The PDK used here is IHP SG13G2 with a modified .lib file: the timing, capacitance and power values were changed, while the .lef, .gds and wire RC files are unchanged. All results below are for the modified .lib, and differ from what the original PDK gives.

## src/rtl/mod_updown_counter_if.sv

```systemverilog
// Bundle of the up/down counter's control inputs and status outputs.
// The master drives the controls; the counter (slave) drives the status.
interface mod_updown_counter_if #(
  parameter int N = 4
);
  logic         enable;
  logic         clear;
  logic         load;
  logic [N-1:0] load_value;
  logic         up;
  logic [N-1:0] limit;
  logic         saturate;
  logic [N-1:0] out;
  logic         at_max;
  logic         at_zero;
  logic         wrap;
  logic         sat_flag;

  modport master (
    output enable, clear, load, load_value, up, limit, saturate,
    input  out, at_max, at_zero, wrap, sat_flag
  );

  modport slave (
    input  enable, clear, load, load_value, up, limit, saturate,
    output out, at_max, at_zero, wrap, sat_flag
  );
endinterface

```

## src/rtl/mod_updown_counter.sv

```systemverilog
// N-bit up/down counter with programmable terminal value (range 0..limit),
// synchronous clear/load, wrap or saturate mode, a one-cycle wrap pulse
// and a sticky flag for steps blocked by saturation.
module mod_updown_counter #(
  parameter int N = 4
) (
  input  logic                clock,
  input  logic                reset,
  mod_updown_counter_if.slave bus
);

  logic [N-1:0] out_q, out_d;
  logic         wrap_q, wrap_d;
  logic         sat_q, sat_d;

  // Next-state: clear > load > enable > hold; wrap is a pulse so it defaults low.
  always_comb begin
    out_d  = out_q;
    wrap_d = 1'b0;
    sat_d  = sat_q;
    if (bus.clear) begin
      out_d = '0;
      sat_d = 1'b0;
    end else if (bus.load) begin
      out_d = bus.load_value;
      sat_d = 1'b0;
    end else if (bus.enable) begin
      if (bus.up) begin
        if (out_q < bus.limit) begin
          out_d = out_q + 1'b1;
        end else if (bus.saturate) begin
          out_d = bus.limit;
          sat_d = 1'b1;
        end else begin
          out_d  = '0;
          wrap_d = 1'b1;
        end
      end else begin
        // An over-range value is pulled back to limit without raising a flag.
        if (out_q > bus.limit) begin
          out_d = bus.limit;
        end else if (out_q != '0) begin
          out_d = out_q - 1'b1;
        end else if (bus.saturate) begin
          out_d = '0;
          sat_d = 1'b1;
        end else begin
          out_d  = bus.limit;
          wrap_d = 1'b1;
        end
      end
    end
  end

  // State registers with asynchronous active-low reset.
  always_ff @(posedge clock or negedge reset) begin
    if (!reset) begin
      out_q  <= '0;
      wrap_q <= 1'b0;
      sat_q  <= 1'b0;
    end else begin
      out_q  <= out_d;
      wrap_q <= wrap_d;
      sat_q  <= sat_d;
    end
  end

  assign bus.out      = out_q;
  assign bus.wrap     = wrap_q;
  assign bus.sat_flag = sat_q;
  assign bus.at_max   = (out_q >= bus.limit);
  assign bus.at_zero  = (out_q == '0);

endmodule
```

## src/flat_wrapper.sv

```systemverilog
// flat-port wrapper written by rule: the top's interface ports become plain ports
module mod_updown_counter_flat 
#(
  parameter int N = 4
)
  (clock, reset, bus_enable, bus_clear, bus_load, bus_load_value, bus_up, bus_limit, bus_saturate, bus_out, bus_at_max, bus_at_zero, bus_wrap, bus_sat_flag);
  mod_updown_counter_if #(.N(N)) bus_i ();
  input  logic clock;
  input  logic reset;
  input wire logic [$bits(bus_i.enable)-1:0] bus_enable;
  input wire logic [$bits(bus_i.clear)-1:0] bus_clear;
  input wire logic [$bits(bus_i.load)-1:0] bus_load;
  input wire logic [$bits(bus_i.load_value)-1:0] bus_load_value;
  input wire logic [$bits(bus_i.up)-1:0] bus_up;
  input wire logic [$bits(bus_i.limit)-1:0] bus_limit;
  input wire logic [$bits(bus_i.saturate)-1:0] bus_saturate;
  output wire logic [$bits(bus_i.out)-1:0] bus_out;
  output wire logic [$bits(bus_i.at_max)-1:0] bus_at_max;
  output wire logic [$bits(bus_i.at_zero)-1:0] bus_at_zero;
  output wire logic [$bits(bus_i.wrap)-1:0] bus_wrap;
  output wire logic [$bits(bus_i.sat_flag)-1:0] bus_sat_flag;
  assign bus_i.enable = bus_enable;
  assign bus_i.clear = bus_clear;
  assign bus_i.load = bus_load;
  assign bus_i.load_value = bus_load_value;
  assign bus_i.up = bus_up;
  assign bus_i.limit = bus_limit;
  assign bus_i.saturate = bus_saturate;
  assign bus_out = bus_i.out;
  assign bus_at_max = bus_i.at_max;
  assign bus_at_zero = bus_i.at_zero;
  assign bus_wrap = bus_i.wrap;
  assign bus_sat_flag = bus_i.sat_flag;
  mod_updown_counter #(.N(N)) u_core (.clock(clock), .reset(reset), .bus(bus_i));
endmodule
```

## config.mk

```make
export PLATFORM = ihp-sg13g2
export DESIGN_NAME = mod_updown_counter_flat
export DESIGN_NICKNAME = d
export VERILOG_FILES = /design/src/rtl/mod_updown_counter_if.sv /design/src/rtl/mod_updown_counter.sv /design/src/flat_wrapper.sv
export SDC_FILE = /design/constraint.sdc
export NUM_CORES = 1
export LEC_CHECK = 0
export BUFFER_PORTS_ARGS = -buffer_cell sg13g2_buf_2
export CORE_AREA = 35 35 98 101
export CTS_CLUSTER_DIAMETER = 100
export DETAILED_ROUTE_END_ITERATION = 6
export DIE_AREA = 0 0 133 136
export GPL_ROUTABILITY_DRIVEN = 0
export GPL_TIMING_DRIVEN = 1
export LIB_FILES = /design/modified/sg13g2_stdcell_typ_1p20V_25C.lib
export PLACE_DENSITY = 0.57
export SETUP_SLACK_MARGIN = 0.02
export SLEW_MARGIN = 25
export SYNTH_ARGS = -nofsm -noshare
export SYNTH_HDL_FRONTEND = slang
export SYNTH_SLANG_ARGS = --single-unit
```

## constraint.sdc

```tcl
create_clock -name clock -period 3.9 [get_ports clock]
set_input_delay 0.39 -clock clock [delete_from_list [all_inputs] [get_ports clock]]
set_output_delay 0.39 -clock clock [all_outputs]
set_load 0.05 [all_outputs]
```

## ihp-sg13g2_excerpts/config.mk

```make
# Excerpt of ihp-sg13g2/config.mk
# A value set with ?= is a default, which the design's own settings replace.
export DONT_USE_CELLS += \
sg13g2_lgcp_1 \
sg13g2_sighold \
sg13g2_slgcp_1 \
sg13g2_dfrbp_2
export MIN_ROUTING_LAYER    ?= Metal2
export MAX_ROUTING_LAYER    ?= Metal5
```

## ihp-sg13g2_excerpts/tech.lef

```lef
# Excerpt of ihp-sg13g2/lef/sg13g2_tech.lef
LAYER Metal2
  TYPE ROUTING ;
  DIRECTION VERTICAL ;
  PITCH 0.48 ;
  WIDTH 0.20 ;
END Metal2
LAYER Metal3
  TYPE ROUTING ;
  DIRECTION HORIZONTAL ;
  PITCH 0.42 ;
  WIDTH 0.20 ;
END Metal3
LAYER Metal4
  TYPE ROUTING ;
  DIRECTION VERTICAL ;
  PITCH 0.48 ;
  WIDTH 0.20 ;
END Metal4
LAYER Metal5
  TYPE ROUTING ;
  DIRECTION HORIZONTAL ;
  PITCH 0.42 ;
  WIDTH 0.20 ;
END Metal5
# Excerpt of ihp-sg13g2/lef/sg13g2_stdcell.lef
SITE CoreSite
  CLASS CORE ;
  SIZE 0.48 BY 3.78 ;
END CoreSite
```

## ihp-sg13g2_excerpts/setRC.tcl

```tcl
# Excerpt of ihp-sg13g2/setRC.tcl
# kohm/um and pF/um, for estimates until the routed wires are extracted.
set_layer_rc -layer Metal2 -resistance 2.53519E-03 -capacitance 1.69121E-04
set_layer_rc -layer Metal3 -resistance 1.54329E-03 -capacitance 1.82832E-04
set_layer_rc -layer Metal4 -resistance 6.31424E-04 -capacitance 1.66454E-04
set_layer_rc -layer Metal5 -resistance 6.84051E-04 -capacitance 8.57431E-05
set_wire_rc -signal -resistance 2.07259E-03 -capacitance 1.73072E-04
set_wire_rc -clock -resistance 2.48603E-03 -capacitance 1.44812E-04
```

## ihp-sg13g2_excerpts/modified/cells.lib

```liberty
/* Modified .lib (not the original IHP SG13G2 values) */
/* Excerpt of the modified library that the flow read. It holds, for a selection of cell families,
   the type with the most total area after synthesis of the first run. Some cells of the worst setup
   path after layout of the first run are included. Delay tables are given for some arcs of that
   path, cut to the rows and columns near its slews and loads. Where several tables fit an arc's
   edges, the slowest sets its delay; tables that set no delay on this path are left out. The other
   tables are samples, cut to their first index points. Other cells, attributes and tables are
   omitted. */
/* /design/modified/sg13g2_stdcell_typ_1p20V_25C.lib (modified) */
library (sg13g2_stdcell_typ_1p20V_25C) {
  delay_model : table_lookup;
  capacitive_load_unit (1,pf);
  leakage_power_unit : "1pW";
  time_unit : "1ns";
  voltage_unit : "1V";
  nom_voltage : 1.2;
  power_lut_template (POWER_7x7ds1) {
    variable_1 : input_transition_time;
    variable_2 : total_output_net_capacitance;
  }
  lu_table_template (TIMING_DELAY_7x7ds1) {
    variable_1 : input_net_transition;
    variable_2 : total_output_net_capacitance;
  }
  power_lut_template (passive_POWER_7x1ds1) {
    variable_1 : input_transition_time;
  }
  cell (sg13g2_a21oi_1) {
    area : 9.072;
    cell_leakage_power : 139.662;
    pin (Y) {
      direction : "output";
      function : "!((A1*A2)+B1)";
      internal_power () {
        related_pin : "B1";
        rise_power (POWER_7x7ds1) {
          index_1 ("0.0186, 0.0966");
          index_2 ("0.001, 0.0234");
          values ( \
            "0.00246935, 0.00296204", \
            "0.0024039, 0.00268801" \
          );
        }
      }
    }
    pin (A1) {
      direction : "input";
      capacitance : 0.00352629;
    }
    pin (A2) {
      direction : "input";
      capacitance : 0.0035679;
    }
    pin (B1) {
      direction : "input";
      capacitance : 0.0033676;
    }
  }
  cell (sg13g2_a21oi_2) {
    area : 14.5152;
    pin (Y) {
      direction : "output";
      function : "!((A1*A2)+B1)";
      timing () {
        related_pin : "A1";
        timing_sense : negative_unate;
        timing_type : combinational;
        cell_rise (TIMING_DELAY_7x7ds1) {
          index_1 ("0.0966, 0.174, 0.3294, 0.6408");
          index_2 ("0.001, 0.0468");
          values ( \
            "0.105658, 0.331102", \
            "0.125976, 0.373693", \
            "0.149447, 0.448555", \
            "0.173326, 0.567905" \
          );
        }
      }
    }
    pin (A1) {
      direction : "input";
      capacitance : 0.00680126;
    }
    pin (A2) {
      direction : "input";
      capacitance : 0.00711393;
    }
    pin (B1) {
      direction : "input";
      capacitance : 0.00659893;
    }
  }
  cell (sg13g2_a221oi_1) {
    area : 14.5152;
    pin (Y) {
      direction : "output";
      function : "!((A1*A2)+(B1*B2)+C1)";
      timing () {
        related_pin : "A2";
        timing_sense : negative_unate;
        timing_type : combinational;
        when : "(A1 * !B1 * !B2 * !C1)";
        cell_fall (TIMING_DELAY_7x7ds1) {
          index_1 ("0.0186, 0.0966, 0.174");
          index_2 ("0.001, 0.0234");
          values ( \
            "0.0866681, 0.243845", \
            "0.138778, 0.302478", \
            "0.175956, 0.354938" \
          );
        }
      }
    }
    pin (A1) {
      direction : "input";
      capacitance : 0.00347086;
    }
    pin (A2) {
      direction : "input";
      capacitance : 0.00351289;
    }
    pin (B1) {
      direction : "input";
      capacitance : 0.0034217;
    }
    pin (B2) {
      direction : "input";
      capacitance : 0.00353409;
    }
    pin (C1) {
      direction : "input";
      capacitance : 0.0033414;
    }
  }
  cell (sg13g2_and2_1) {
    area : 9.072;
    cell_leakage_power : 152.747;
    pin (X) {
      direction : "output";
      function : "(A*B)";
      timing () {
        related_pin : "A";
        timing_sense : positive_unate;
        timing_type : combinational;
        cell_rise (TIMING_DELAY_7x7ds1) {
          index_1 ("0.0186, 0.0966");
          index_2 ("0.001, 0.0234");
          values ( \
            "0.0914905, 0.186413", \
            "0.135912, 0.232178" \
          );
        }
      }
    }
    pin (A) {
      direction : "input";
      capacitance : 0.00279682;
    }
    pin (B) {
      direction : "input";
      capacitance : 0.00278973;
    }
  }
  cell (sg13g2_buf_1) {
    area : 7.2576;
    pin (X) {
      direction : "output";
      function : "A";
      timing () {
        related_pin : "A";
        timing_sense : positive_unate;
        timing_type : combinational;
        cell_fall (TIMING_DELAY_7x7ds1) {
          index_1 ("0.0186, 0.0966, 0.174");
          index_2 ("0.039, 0.0648, 0.108");
          values ( \
            "0.159907, 0.224188, 0.331684", \
            "0.198335, 0.262668, 0.370177", \
            "0.222345, 0.286849, 0.394314" \
          );
        }
      }
    }
    pin (A) {
      direction : "input";
      capacitance : 0.00210495;
    }
  }
  cell (sg13g2_buf_8) {
    area : 23.5872;
    cell_leakage_power : 976.693;
    pin (X) {
      direction : "output";
      function : "A";
    }
    pin (A) {
      direction : "input";
      capacitance : 0.00796618;
    }
  }
  cell (sg13g2_dfrbpq_1) {
    area : 48.9888;
    cell_leakage_power : 638.145;
    pin (Q) {
      direction : "output";
      function : "IQ";
      timing () {
        related_pin : "CLK";
        timing_sense : non_unate;
        timing_type : rising_edge;
        cell_fall (TIMING_DELAY_7x7ds1) {
          index_1 ("0.0186, 0.0966");
          index_2 ("0.001, 0.0234");
          values ( \
            "0.263827, 0.357592", \
            "0.328139, 0.422119" \
          );
        }
      }
    }
    pin (CLK) {
      direction : "input";
      capacitance : 0.00288047;
      internal_power () {
        rise_power (passive_POWER_7x1ds1) {
          index_1 ("0.0186, 0.0966, 0.174");
          values ( \
            "0.0164597, 0.0158841, 0.0159235" \
          );
        }
      }
    }
    pin (D) {
      direction : "input";
      capacitance : 0.0014764;
    }
    pin (RESET_B) {
      direction : "input";
      capacitance : 0.00529013;
    }
    ff (IQ,IQN) {
      clear : "RESET_B'";
      clocked_on : "CLK";
      next_state : "D";
    }
  }
  cell (sg13g2_inv_1) {
    area : 5.4432;
    cell_leakage_power : 132.937;
    pin (Y) {
      direction : "output";
      function : "!(A)";
      timing () {
        related_pin : "A";
        timing_sense : negative_unate;
        timing_type : combinational;
        cell_rise (TIMING_DELAY_7x7ds1) {
          index_1 ("0.0186, 0.0966");
          index_2 ("0.001, 0.0234");
          values ( \
            "0.037839, 0.15621", \
            "0.0732935, 0.234377" \
          );
        }
      }
    }
    pin (A) {
      direction : "input";
      capacitance : 0.00266673;
    }
  }
  cell (sg13g2_nand2_1) {
    area : 7.2576;
    cell_leakage_power : 170.616;
    pin (Y) {
      direction : "output";
      function : "!(A*B)";
    }
    pin (A) {
      direction : "input";
      capacitance : 0.00285707;
    }
    pin (B) {
      direction : "input";
      capacitance : 0.00294834;
    }
  }
  cell (sg13g2_nand3_1) {
    area : 9.072;
    pin (Y) {
      direction : "output";
      function : "!(A*B*C)";
      timing () {
        related_pin : "C";
        timing_sense : negative_unate;
        timing_type : combinational;
        cell_fall (TIMING_DELAY_7x7ds1) {
          index_1 ("0.0966, 0.174");
          index_2 ("0.001, 0.0234");
          values ( \
            "0.128484, 0.346833", \
            "0.154828, 0.387784" \
          );
        }
      }
    }
    pin (A) {
      direction : "input";
      capacitance : 0.00285097;
    }
    pin (B) {
      direction : "input";
      capacitance : 0.0029794;
    }
    pin (C) {
      direction : "input";
      capacitance : 0.00294938;
    }
  }
  cell (sg13g2_nor2_1) {
    area : 7.2576;
    cell_leakage_power : 114.434;
    pin (Y) {
      direction : "output";
      function : "!(A+B)";
      timing () {
        related_pin : "A";
        timing_sense : negative_unate;
        timing_type : combinational;
        cell_rise (TIMING_DELAY_7x7ds1) {
          index_1 ("0.0186, 0.0966");
          index_2 ("0.001, 0.0234, 0.039");
          values ( \
            "0.0545323, 0.224792, 0.341505", \
            "0.0852938, 0.265252, 0.382357" \
          );
        }
      }
    }
    pin (A) {
      direction : "input";
      capacitance : 0.00294946;
    }
    pin (B) {
      direction : "input";
      capacitance : 0.00283149;
    }
  }
  cell (sg13g2_o21ai_1) {
    area : 9.072;
    cell_leakage_power : 155.767;
    pin (Y) {
      direction : "output";
      function : "!((A1+A2)*B1)";
      timing () {
        related_pin : "A1";
        timing_sense : negative_unate;
        timing_type : combinational;
        cell_rise (TIMING_DELAY_7x7ds1) {
          index_1 ("0.0186, 0.0966");
          index_2 ("0.001, 0.0234, 0.039");
          values ( \
            "0.123657, 0.41371, 0.61232", \
            "0.176394, 0.473659, 0.672793" \
          );
        }
      }
      internal_power () {
        related_pin : "B1";
        rise_power (POWER_7x7ds1) {
          index_1 ("0.0186, 0.0966");
          index_2 ("0.001, 0.0234");
          values ( \
            "0.00141543, 0.00184466", \
            "0.00128725, 0.0016474" \
          );
        }
      }
    }
    pin (A1) {
      direction : "input";
      capacitance : 0.00316926;
    }
    pin (A2) {
      direction : "input";
      capacitance : 0.00314016;
    }
    pin (B1) {
      direction : "input";
      capacitance : 0.00301705;
    }
  }
  cell (sg13g2_or2_1) {
    area : 9.072;
    cell_leakage_power : 145.917;
    pin (X) {
      direction : "output";
      function : "(A+B)";
      timing () {
        related_pin : "A";
        timing_sense : positive_unate;
        timing_type : combinational;
        cell_rise (TIMING_DELAY_7x7ds1) {
          index_1 ("0.0186, 0.0966");
          index_2 ("0.001, 0.0234");
          values ( \
            "0.0738404, 0.160267", \
            "0.122525, 0.209637" \
          );
        }
      }
    }
    pin (A) {
      direction : "input";
      capacitance : 0.00274031;
    }
    pin (B) {
      direction : "input";
      capacitance : 0.0025498;
    }
  }
  cell (sg13g2_xor2_1) {
    area : 14.5152;
    cell_leakage_power : 304.948;
    pin (X) {
      direction : "output";
      function : "(A^B)";
      timing () {
        related_pin : "A";
        timing_sense : non_unate;
        timing_type : combinational;
        cell_rise (TIMING_DELAY_7x7ds1) {
          index_1 ("0.0186, 0.0966, 0.174");
          index_2 ("0.001, 0.0234, 0.039");
          values ( \
            "0.0886766, 0.287907, 0.42436", \
            "0.131883, 0.337888, 0.474785", \
            "0.158324, 0.379961, 0.518004" \
          );
        }
      }
    }
    pin (A) {
      direction : "input";
      capacitance : 0.00586018;
    }
    pin (B) {
      direction : "input";
      capacitance : 0.00523832;
    }
  }
}
```

The following results are with the modified .lib, not the original.
**Cells and area after synthesis of the first run, for the excerpt's cell types**

Instances and area:

| cell type | number | area (µm²) |
|---|---|---|
| dfrbpq_1 | 6 | 293.9 |
| o21ai_1 | 14 | 127.0 |
| a21oi_1 | 9 | 81.6 |
| a21oi_2 | 5 | 72.6 |
| xor2_1 | 5 | 72.6 |
| buf_8 | 3 | 70.8 |
| and2_1 | 7 | 63.5 |
| nand2_1 | 8 | 58.1 |
| nor2_1 | 7 | 50.8 |
| inv_1 | 7 | 38.1 |
| nand3_1 | 4 | 36.3 |
| a221oi_1 | 2 | 29.0 |
| or2_1 | 3 | 27.2 |
| buf_1 | 1 | 7.3 |
| types not in the excerpt (17) | 32 | 422.7 |
| total | 113 | 1451.4 |

**Cell delays on the worst setup path of the routed design of the first run**

Loads are pin plus wire capacitance. Wire resistance can move a delay away from a plain table lookup.

- Path type: flip-flop to flip-flop
- Clock arrival at the launching flip-flop: 0.1600 ns

Arcs:

| cell type | pins | edges | wire delay to the input (ns) | input transition (ns) | fanout | load capacitance (pF) | cell delay (ns) |
|---|---|---|---|---|---|---|---|
| dfrbpq_1 | CLK to Q | rise to fall | 0.0000 | 0.0420 | 2 | 0.0062 | 0.3048 |
| buf_1 | A to X | fall to fall | 0.0000 | 0.0484 | 8 | 0.0458 | 0.1909 |
| nand2b_1 | A_N to Y | fall to fall | 0.0011 | 0.1638 | 2 | 0.0127 | 0.2525 |
| a21oi_2 | A1 to Y | fall to rise | 0.0001 | 0.1362 | 7 | 0.0374 | 0.3038 |
| buf_1 | A to X | rise to rise | 0.0005 | 0.2786 | 6 | 0.0299 | 0.2354 |
| nand3_1 | C to Y | rise to fall | 0.0002 | 0.1441 | 3 | 0.0179 | 0.3159 |
| a21oi_2 | A1 to Y | fall to rise | 0.0001 | 0.3552 | 2 | 0.0106 | 0.2154 |
| a221oi_1 | A2 to Y | rise to fall | 0.0001 | 0.1490 | 1 | 0.0045 | 0.1909 |
| a21oi_1 | A2 to Y | fall to rise | 0.0000 | 0.1813 | 1 | 0.0032 | 0.1818 |

- Arrival time: 2.3536 ns
- Required time: 3.8207 ns
- Slack: 1.4670 ns

The following results are with the modified .lib, not the original.
==> results of run 1 <==
## cell type report
type / count / area [um^2]
Clock buffer: 3 / 27.22
Fill cell: 271 / 2212
Inverter: 7 / 38.10
Sequential cell: 6 / 293.9
Multi-Input combinational cell: 95 / 996.1
Timing Repair Buffer: 27 / 235.9
## power by group
group          internal [mW]  switching [mW]
Clock                 0.0211          0.0137
Combinational         0.0351          0.0540
Sequential             0.132         0.00363
## worst register-to-register path, stage by stage (launching register included)
cell and delay (ps):
dfrbpq_1 300, buf_1 190, nand2b_1 250, a21oi_2 300, buf_1 240, nand3_1 320
a21oi_2 220, a221oi_1 190, a21oi_1 180
## worst max-delay path by stage
stage	from	to	slack, ps	depth (start not counted)
finish	u_core.bus.out[3]$_DFFE_PN0P_	u_core.bus.out[3]$_DFFE_PN0P_	1470	8
global route	u_core.bus.out[3]$_DFFE_PN0P_	u_core.bus.out[2]$_DFFE_PN0P_	1270	8
CTS	u_core.bus.out[3]$_DFFE_PN0P_	u_core.bus.out[3]$_DFFE_PN0P_	1500	8
detailed placement	u_core.bus.out[3]$_DFFE_PN0P_	u_core.bus.out[3]$_DFFE_PN0P_	1540	8
global placement	u_core.bus.out[3]$_DFFE_PN0P_	u_core.bus.out[3]$_DFFE_PN0P_	1540	8
floorplan	u_core.bus.out[3]$_DFFE_PN0P_	u_core.bus.out[2]$_DFFE_PN0P_	1320	7
## metal layers
metal | share of wire, % | up-vias | track usage [%]
Metal2 | 55 | 401 | 7.226
Metal5 | 0 | - | 0
Metal3 | 44 | 8 | 4.612
Metal4 | 0.36 | 0 | 0
Metal1 | - | 460 | -
## cells in the final DEF, fill, tap and decap left out, types with 2 or more instances in the layout
master / instances
a21o_1: 2
a21o_2: 2
a21oi_1: 9
a21oi_2: 5
a221oi_1: 2
a22oi_1: 2
and2_1: 7
and3_1: 4
buf_1: 5
buf_2: 25
dfrbpq_1: 6
inv_1: 7
nand2_1: 8
nand3_1: 4
nand4_1: 2
nor2_1: 7
nor2b_1: 3
nor3_1: 4
nor4_1: 3
nor4_2: 2
o21ai_1: 14
or2_1: 3
xor2_1: 5
## flip-flops by register name, indices dropped and copies added, names as in the netlist
| name | flops |
|---|---|
| u_core.bus.sat_flag | 1 |
| u_core.bus.out | 4 |
| u_core.bus.wrap | 1 |
## synth_stat cells (all sizes together)
| master | count | area [um^2] |
|---|---|---|
| a21oi | 14 | 154.2 |
| nor3 | 4 | 36.29 |
| a21o | 4 | 54.43 |
| nor4 | 5 | 76.20 |
| a221oi | 2 | 29.03 |
| and4 | 1 | 14.52 |
| xnor2 | 1 | 14.52 |
| or2 | 3 | 27.22 |
| dfrbpq | 6 | 293.9 |
| nor2b | 3 | 27.22 |
| nand4 | 2 | 21.77 |
| buf | 5 | 123.4 |
| and3 | 4 | 50.80 |
| a22oi | 2 | 21.70 |
| and2 | 7 | 63.50 |
| xor2 | 5 | 72.58 |
| nand2b | 1 | 9.072 |
| nor2 | 7 | 50.80 |
| inv | 7 | 38.10 |
| nand2 | 9 | 68.95 |
| nand3b | 1 | 12.70 |
| o21ai | 14 | 127.0 |
| or3 | 2 | 27.22 |
| nand3 | 4 | 36.29 |
## stage by stage
step                total power, mW  utilization, %  worst slack, ps
floorplan                    0.2092               -             1321
global placement             0.2260           41.13             1541
detailed placement           0.2255           41.13             1537
CTS                          0.2601           41.84             1500
global route                 0.2698           41.84             1270
finish                       0.2594           41.84             1467
## kinds of logic (layout without fill, tap and decap cells)
group                     count (synthesis)  in the layout  synth area share (%)
and+or+nand+nor                          53             53                 36.00
AOI/OAI and AO/OA                        36             36                 26.62
buffers and inverters                    12             37                 11.13
xor gates and xnor gates                  6              6                 6.000
DFF                                       6              6                 20.25
==> impl_metrics.toml, run 1 <==
[run_status]
outcome = "finished clean"

[die]
die_x_um = 133
n_tap_cell = 0
die_y_um = 136
rows = 16
die_area_um2 = 18090
core_um2 = 3803
pin_count = 23
start_util_pct = 38.17

[routing]
vias_per_cell = 6.297
wl_metal4_um = 14
dr_wl_metal3_um = 1718
vias = 869
first_pass_iters = 4
ant_nets = 0
drt_iter0_markers = 55
wl_metal2_um = 2148
wl_per_cell_um = 28.12
drc_errors = 0
routed_wl_um = 3881

[sta]
finClkSkew_ps = 2.000
drv_fanout = 0
slew_viol_final = 0
post-route-period-util_pct = 62.38
finalSetupViolations = 0
slew_headroom_pct = 83.89
fin_crit_ps = 2433
hold_violations = 0
fmaxAchievable_ghz = 0.4110
finalSetupTns_ps = 0
worstMarginPinSlew_ps = 403.9
whs_ps = 452.4
rsz0062_at_grt = "no"

[min_path]
hold_path_depth = 2
hold_path_end = "u_core.bus.wrap$_DFF_PN0_"
worstHoldStart = "bus_saturate"
hp-class = "input port to flop"

[pwr]
p_leak_nw = 190.4
powerDensity_nw_per_um2 = 163.0
ir_drop_uv = 595.3

[yosys]
synth.avg_cell_area_um2 = 12.85
yosysUniqueCellTypes = 31
syn-num-nets = 128
synth.ff_latch_count = 6
ys_seq_area_share_pct = 20.25
synthCells = 113
syn-cell-area_um2 = 1452
ys_warn_count = 1

[critical_path]
cp_max_fo = 8
crit_type = "flop to flop"
crit_slowest_cell = "nand3_1"
worstSetupEndpointType = "flop"
start_kind = "flop"
crit_buf_inv = 2
critPathRequiredTime_ps = 3820
reg2regPathDepth = 8
cp_top_family = "compound AO/OA/AOI/OAI gates"
path_cells = "buf_1, nand2b_1, a21oi_2, buf_1, nand3_1, a21oi_2, a221oi_1, a21oi_1"
worst_ep_arrival_time_ps = 2350
critPathMaxStageDelay_ps = 320
timing.rr.start = "u_core.bus.out[3]$_DFFE_PN0P_"
r2r-end = "u_core.bus.out[3]$_DFFE_PN0P_"
rrSetupSlack_ps = 1470

[cells_and_area]
fin_nets = 155
final_cell_area_um2 = 1591
num_antenna_cells = 0
final_cells = 138
area_growth_pct = 9.625
drive_gt1_share_pct = 26.09

[global_route]
grt_first_pass_wirelength_um = 5875
grt_start_max_net_pins = 9
antenna_found_initial = 0
overflow = 0
first_global_vias = 897
grt_usage_pct = 2.884

[cts]
cts_buffers = 3
clk_latency_ps = 160
htree_levels = 1
cts_sinks = 6
postCtsSetupRepairBufs = 0
cts_resized = 0
root_buffer = "buf_2"
cts-hold-fix-buffers = 0
clockBufferDepth = 2
cts_tree = "done"
clkTransAtPathRegs_ps = 40

[placement]
placedCellCount = 135
portBuffers = 22
dp_hpwl_um = 3280
placed_area_um2 = 1564

[flow_run]
cap_violations = 0
Power figures use the tool's default switching activity.
==> run 2: changes to the inputs <==
Settings changed: ABC_AREA set to 1, PLACE_DENSITY 0.57 to 0.53.
Clock period 3.9 ns to 2.35 ns, I/O delays scaled along.
The following results are with the modified .lib, not the original.
==> impl_metrics.toml, run 2 <==
[cts]
postCtsSetupRepairBufs = 0
clk_latency_ps = 160
cts_resized = 0
cts_buffers = 3
cts_sinks = 6
clockBufferDepth = 2
root_buffer = "buf_2"
cts_tree = "done"
htree_levels = 1
cts-hold-fix-buffers = 0
clkTransAtPathRegs_ps = 40

[global_route]
grt_start_max_net_pins = 8
antenna_found_initial = 0
grt_usage_pct = 2.446
overflow = 0
grt_first_pass_wirelength_um = 4896
first_global_vias = 832

[routing]
ant_nets = 0
first_pass_iters = 2
drc_errors = 0
wl_metal2_um = 1552
wl_per_cell_um = 21.49
wl_metal4_um = 7
routed_wl_um = 3224
vias = 745
drt_iter0_markers = 13
dr_wl_metal3_um = 1664
vias_per_cell = 4.967

[sta]
worstMarginPinSlew_ps = 273.1
finClkSkew_ps = 4.516
fmaxAchievable_ghz = 0.4962
finalSetupViolations = 0
slew_viol_final = 0
finalSetupTns_ps = 0
fin_crit_ps = 2015
slew_headroom_pct = 89.11
rsz0062_at_grt = "no"
hold_violations = 0
drv_fanout = 0
post-route-period-util_pct = 85.76

[cells_and_area]
final_common_cell = "nor2b_1"
largest_register_ffs = 4
multi_input_area_um2 = 896.3
fillers = 280
final_cell_mix = "30 x nor2b_1, 25 x buf_2, 21 x nor2_1"
seqCellArea_um2 = 293.9
num_antenna_cells = 0
final_cell_area_um2 = 1550
area_growth_pct = 19.44
drive_gt1_share_pct = 30.00
fin_nets = 167

[yosys]
synth_comb_area_leader = "simple AND/OR/NAND/NOR gates"
syn-cell-area_um2 = 1297
synthMuxAreaShare_pct = 0
synth_ff_type = "dfrbpq_1"
synthTopCellsByCount = "30 x nor2b_1, 22 x nor2_1, 13 x nand2_1, 11 x inv_1, 10 x nor3_1"
yosys-top-cells-area = "dfrbpq_1 23%, nor2b_1 21%, nor2_1 12%, nand2_1 7.3%, nor3_1 7.0%"
yosys.area_share.simple_pct = 64.06
synth-compound-area-share_pct = 2.517
yosysUniqueCellTypes = 19
synth.avg_cell_area_um2 = 10.63
synth.top_cell.area_share_pct = 22.66
synth.ff_latch_count = 6
ys_warn_count = 1
ys_seq_area_share_pct = 22.66
synthXorXnorAreaFrac_pct = 2.238
synthCells = 122
syn-num-nets = 137
yosysMostFrequentCell = "nor2b_1"
yosysTopAreaCell = "dfrbpq_1"

[pwr]
p_leak_nw = 195.8
combPwrFrac_pct = 36.9
ir_drop_uv = 1027
p_sw_share_pct = 26.98
p_clk_share_pct = 12.5
intPower_mw = 0.3315
power.switching_mw = 0.1226
pwr-share-seq_pct = 50.6
finalPower_mw = 0.4543
powerDensity_nw_per_um2 = 293.2

[critical_path]
crit_buf_inv = 3
worstSetupEndpointType = "flop"
cp_top_family = "simple AND/OR/NAND/NOR gates"
cp-startpoint = "u_core.bus.out[2]$_DFFE_PN0P_"
cp_common_cell = "nor2b_1"
start_kind = "flop"
timing.rr.start = "u_core.bus.out[2]$_DFFE_PN0P_"
crit_type = "flop to flop"
cp_max_fo = 6
critPathRequiredTime_ps = 2310
critPathMaxStageDelay_ps = 470
path_cells = "inv_8, nor2_2, nor2_2, nor2_2, inv_2, nor2b_2, nor2_2, nor2b_2, nor2b_1, nor2_1, nor2b_1, nor2b_1, nor2b_1, nor2b_1, inv_1"
crit_slowest_cell = "dfrbpq_1"
worst_ep_arrival_time_ps = 1970

[die]
die_area_um2 = 18090
start_util_pct = 34.11
core_um2 = 3803
n_tap_cell = 0
die_y_um = 136
pin_count = 23
die_x_um = 133
rows = 16

[placement]
dp_hpwl_um = 2934
portBuffers = 22
placed_area_um2 = 1522

[min_path]
worstHoldStart = "bus_enable"
hp-class = "input port to flop"

[run_status]
outcome = "finished clean"

[flow_run]
cap_violations = 0
run 2: power groups by stage:
stage	registers, mW	logic, mW	clock network, mW
finish	0.230	0.168	0.0568
global route	0.230	0.185	0.0649
CTS	0.230	0.170	0.0583
detailed placement	0.233	0.170	0
global placement	0.233	0.171	0
floorplan	0.246	0.105	0
run 2: final cells by class:
class | instances | area share, %
multi-input combinational | 100 | 57.85
timing repair buffer | 25 | 14.29
sequential | 6 | 18.97
inverter | 16 | 7.143
clock buffer | 3 | 1.756
run 2: stage by stage:
step           setup slack (ps)  hold WS (ps)  std cells  utilization, %
2_1_floorplan             209.9         399.3        122               -
3_3_place_gp              384.3         489.3        147           40.03
3_5_place_dp              342.5         489.9        147           40.03
4_1_cts                   308.5         342.3        150           40.74
5_1_grt                   74.47         344.3        150           40.74
6_report                  334.6         338.7        150           40.74
run 2: worst paths after layout:
kind	cells past startpoint	end	slack, ps
worst max-delay path	15	u_core.bus.out[3]$_DFFE_PN0P_	330
worst min-delay path	3	u_core.bus.wrap$_DFF_PN0_	340
worst max register to register	15	u_core.bus.out[3]$_DFFE_PN0P_	330
worst min register to register	2	u_core.bus.sat_flag$_DFFE_PN0P_	500
max in group asynchronous	1	u_core.bus.out[0]$_DFFE_PN0P_	1910
min in group asynchronous	1	u_core.bus.out[1]$_DFFE_PN0P_	400
run 2: logic make-up after synthesis:
group,after synthesis
AOI/OAI and AO/OA,3
xor gates and xnor gates,2
buffers and inverters,16
DFF,6
and+or+nand+nor,95
run 2: layer usage:
layer / global-route usage [%] / vias to the layer above / part of all wire, %
Metal5: 0 / - / 0
Metal2: 5.172 / 310 / 48
Metal4: 0 / 0 / 0.22
Metal1: - / 433 / -
Metal3: 4.651 / 2 / 52
run 2: worst min-delay path, cell delays in order:
cell and delay, ps:
buf_2 70, nand3_1 70, nor3_1 70
==> run 3: changes to the inputs <==
Settings changed: BUFFER_PORTS_ARGS -buffer_cell sg13g2_buf_2 to not set, DONT_BUFFER_PORTS set to 1, PLACE_DENSITY 0.53 to 0.46.
Clock period 2.35 ns to 2 ns, I/O delays scaled along.
The following results are with the modified .lib, not the original.
==> impl_metrics.toml, run 3 (synthesis gave the netlist of run 2 again) <==
[die]
die_y_um = 136
rows = 16
n_tap_cell = 0
start_util_pct = 34.11
die_x_um = 133
die_area_um2 = 18090
core_um2 = 3803
pin_count = 23

[min_path]
hp-class = "input port to asynchronous set/reset pin"

[sta]
post-route-period-util_pct = 96.44
slew_viol_final = 0
finClkSkew_ps = 1.671
slew_headroom_pct = 83.11
drv_fanout = 0
fin_crit_ps = 1929
worstMarginPinSlew_ps = 423.5
hold_violations = 0
finalSetupViolations = 0
fmaxAchievable_ghz = 0.5184
rsz0062_at_grt = "yes"

[cts]
htree_levels = 1
root_buffer = "buf_2"
cts_sinks = 6
cts_tree = "done"
cts-hold-fix-buffers = 0
cts_buffers = 3
clk_latency_ps = 160
clockBufferDepth = 2
clkTransAtPathRegs_ps = 50

[routing]
wl_metal2_um = 1710
first_pass_iters = 4
drc_errors = 0
wl_metal4_um = 14
routed_wl_um = 3342
dr_wl_metal3_um = 1617
drt_iter0_markers = 25
wl_per_cell_um = 22.58
vias = 755
ant_nets = 0
dr.max_layer_used = "Metal4"
vias_per_cell = 5.101

[cells_and_area]
final_common_cell = "nor2b_1"
final_cells = 148
final_util_pct = 40.31
fillers = 274
largest_register_ffs = 4
final_cell_mix = "30 x nor2b_1, 21 x buf_1, 19 x nor2_1"
num_antenna_cells = 0
fin_nets = 164
area_growth_pct = 18.18
drive_gt1_share_pct = 22.30

[critical_path]
worstSetupEndpointType = "flop"
worst_ep_arrival_time_ps = 1900
rrSetupSlack_ps = 70
cp_max_fo = 4
start_kind = "flop"
critPathRequiredTime_ps = 1970
crit_type = "flop to flop"

[global_route]
overflow = 0
grt_first_pass_wirelength_um = 4917
grt_usage_pct = 2.502
first_global_vias = 741
antenna_found_initial = 0
grt_start_max_net_pins = 8

[placement]
portBuffers = 0
dp_hpwl_um = 2864
placedCellCount = 132

[pwr]
powerDensity_nw_per_um2 = 359.1
p_leak_nw = 198.5
ir_drop_uv = 1990
finalPower_mw = 0.5506

[flow_run]
cap_violations = 0

[run_status]
outcome = "finished clean"
[run 3: power breakdown]
group	switching, mW	internal (mW)	total (mW)
sequential	0.0117	0.264	0.276
combinational	0.106	0.0915	0.198
clock	0.0279	0.0490	0.0771
total	0.146	0.404	0.551
[run 3: critical path: stages, from the launching register on]
cell and delay [ps]:
dfrbpq_2 380, inv_8 70, nor2_2 50, nor2_2 100, nand2_2 110, nor3_1 230
nor2_2 140, buf_2 120, nor3_1 120, nor2_1 90, nor2b_1 80, nor2b_1 60
nor2b_1 80, nor2b_1 50, inv_1 50
[run 3: final timing paths]
kind                                                from                         endpoint  cells after the start
min in group clock                            bus_enable        u_core.bus.wrap$_DFF_PN0_                      2
max in group asynchronous                          reset    u_core.bus.out[0]$_DFFE_PN0P_                      0
min reg2reg                u_core.bus.out[1]$_DFFE_PN0P_    u_core.bus.out[1]$_DFFE_PN0P_                      3
min                                                reset  u_core.bus.sat_flag$_DFFE_PN0P_                      0
max                        u_core.bus.out[2]$_DFFE_PN0P_    u_core.bus.out[3]$_DFFE_PN0P_                     14
max reg2reg                u_core.bus.out[2]$_DFFE_PN0P_    u_core.bus.out[3]$_DFFE_PN0P_                     14
[run 3: final cells by class]
cell class,instances,area (um^2),share of cell area [%]
multi-input cells,100,914.5,59.64
flip-flops and latches,6,301.2,19.64
repair buffers,22,168.7,11.01
inverters,16,114.3,7.456
clock buffers,4,34.47,2.249
[run 3: stage by stage]
step	setup slack, ps	hold WS (ps)	area, um^2	TNS, ps
floorplan	37.22	364.3	1312	0
global placement	85.26	371.9	1386	0
detailed placement	86.92	371.8	1386	0
CTS	58.56	191.2	1421	0
global route	-105.0	175.4	1533	-290.1
finish	71.13	192.9	1533	0
[run 3: repair_timing]
item,CTS,global route
setup buffers,0,12
gates resized for setup,0,6
endpoints found under the setup margin,0,5
[run 3: per-layer routing]
layer,vias to the layer above,global-route usage (%)
Metal1,429,-
Metal2,324,5.578
Metal3,2,4.534
Metal4,0,0
Metal5,-,0
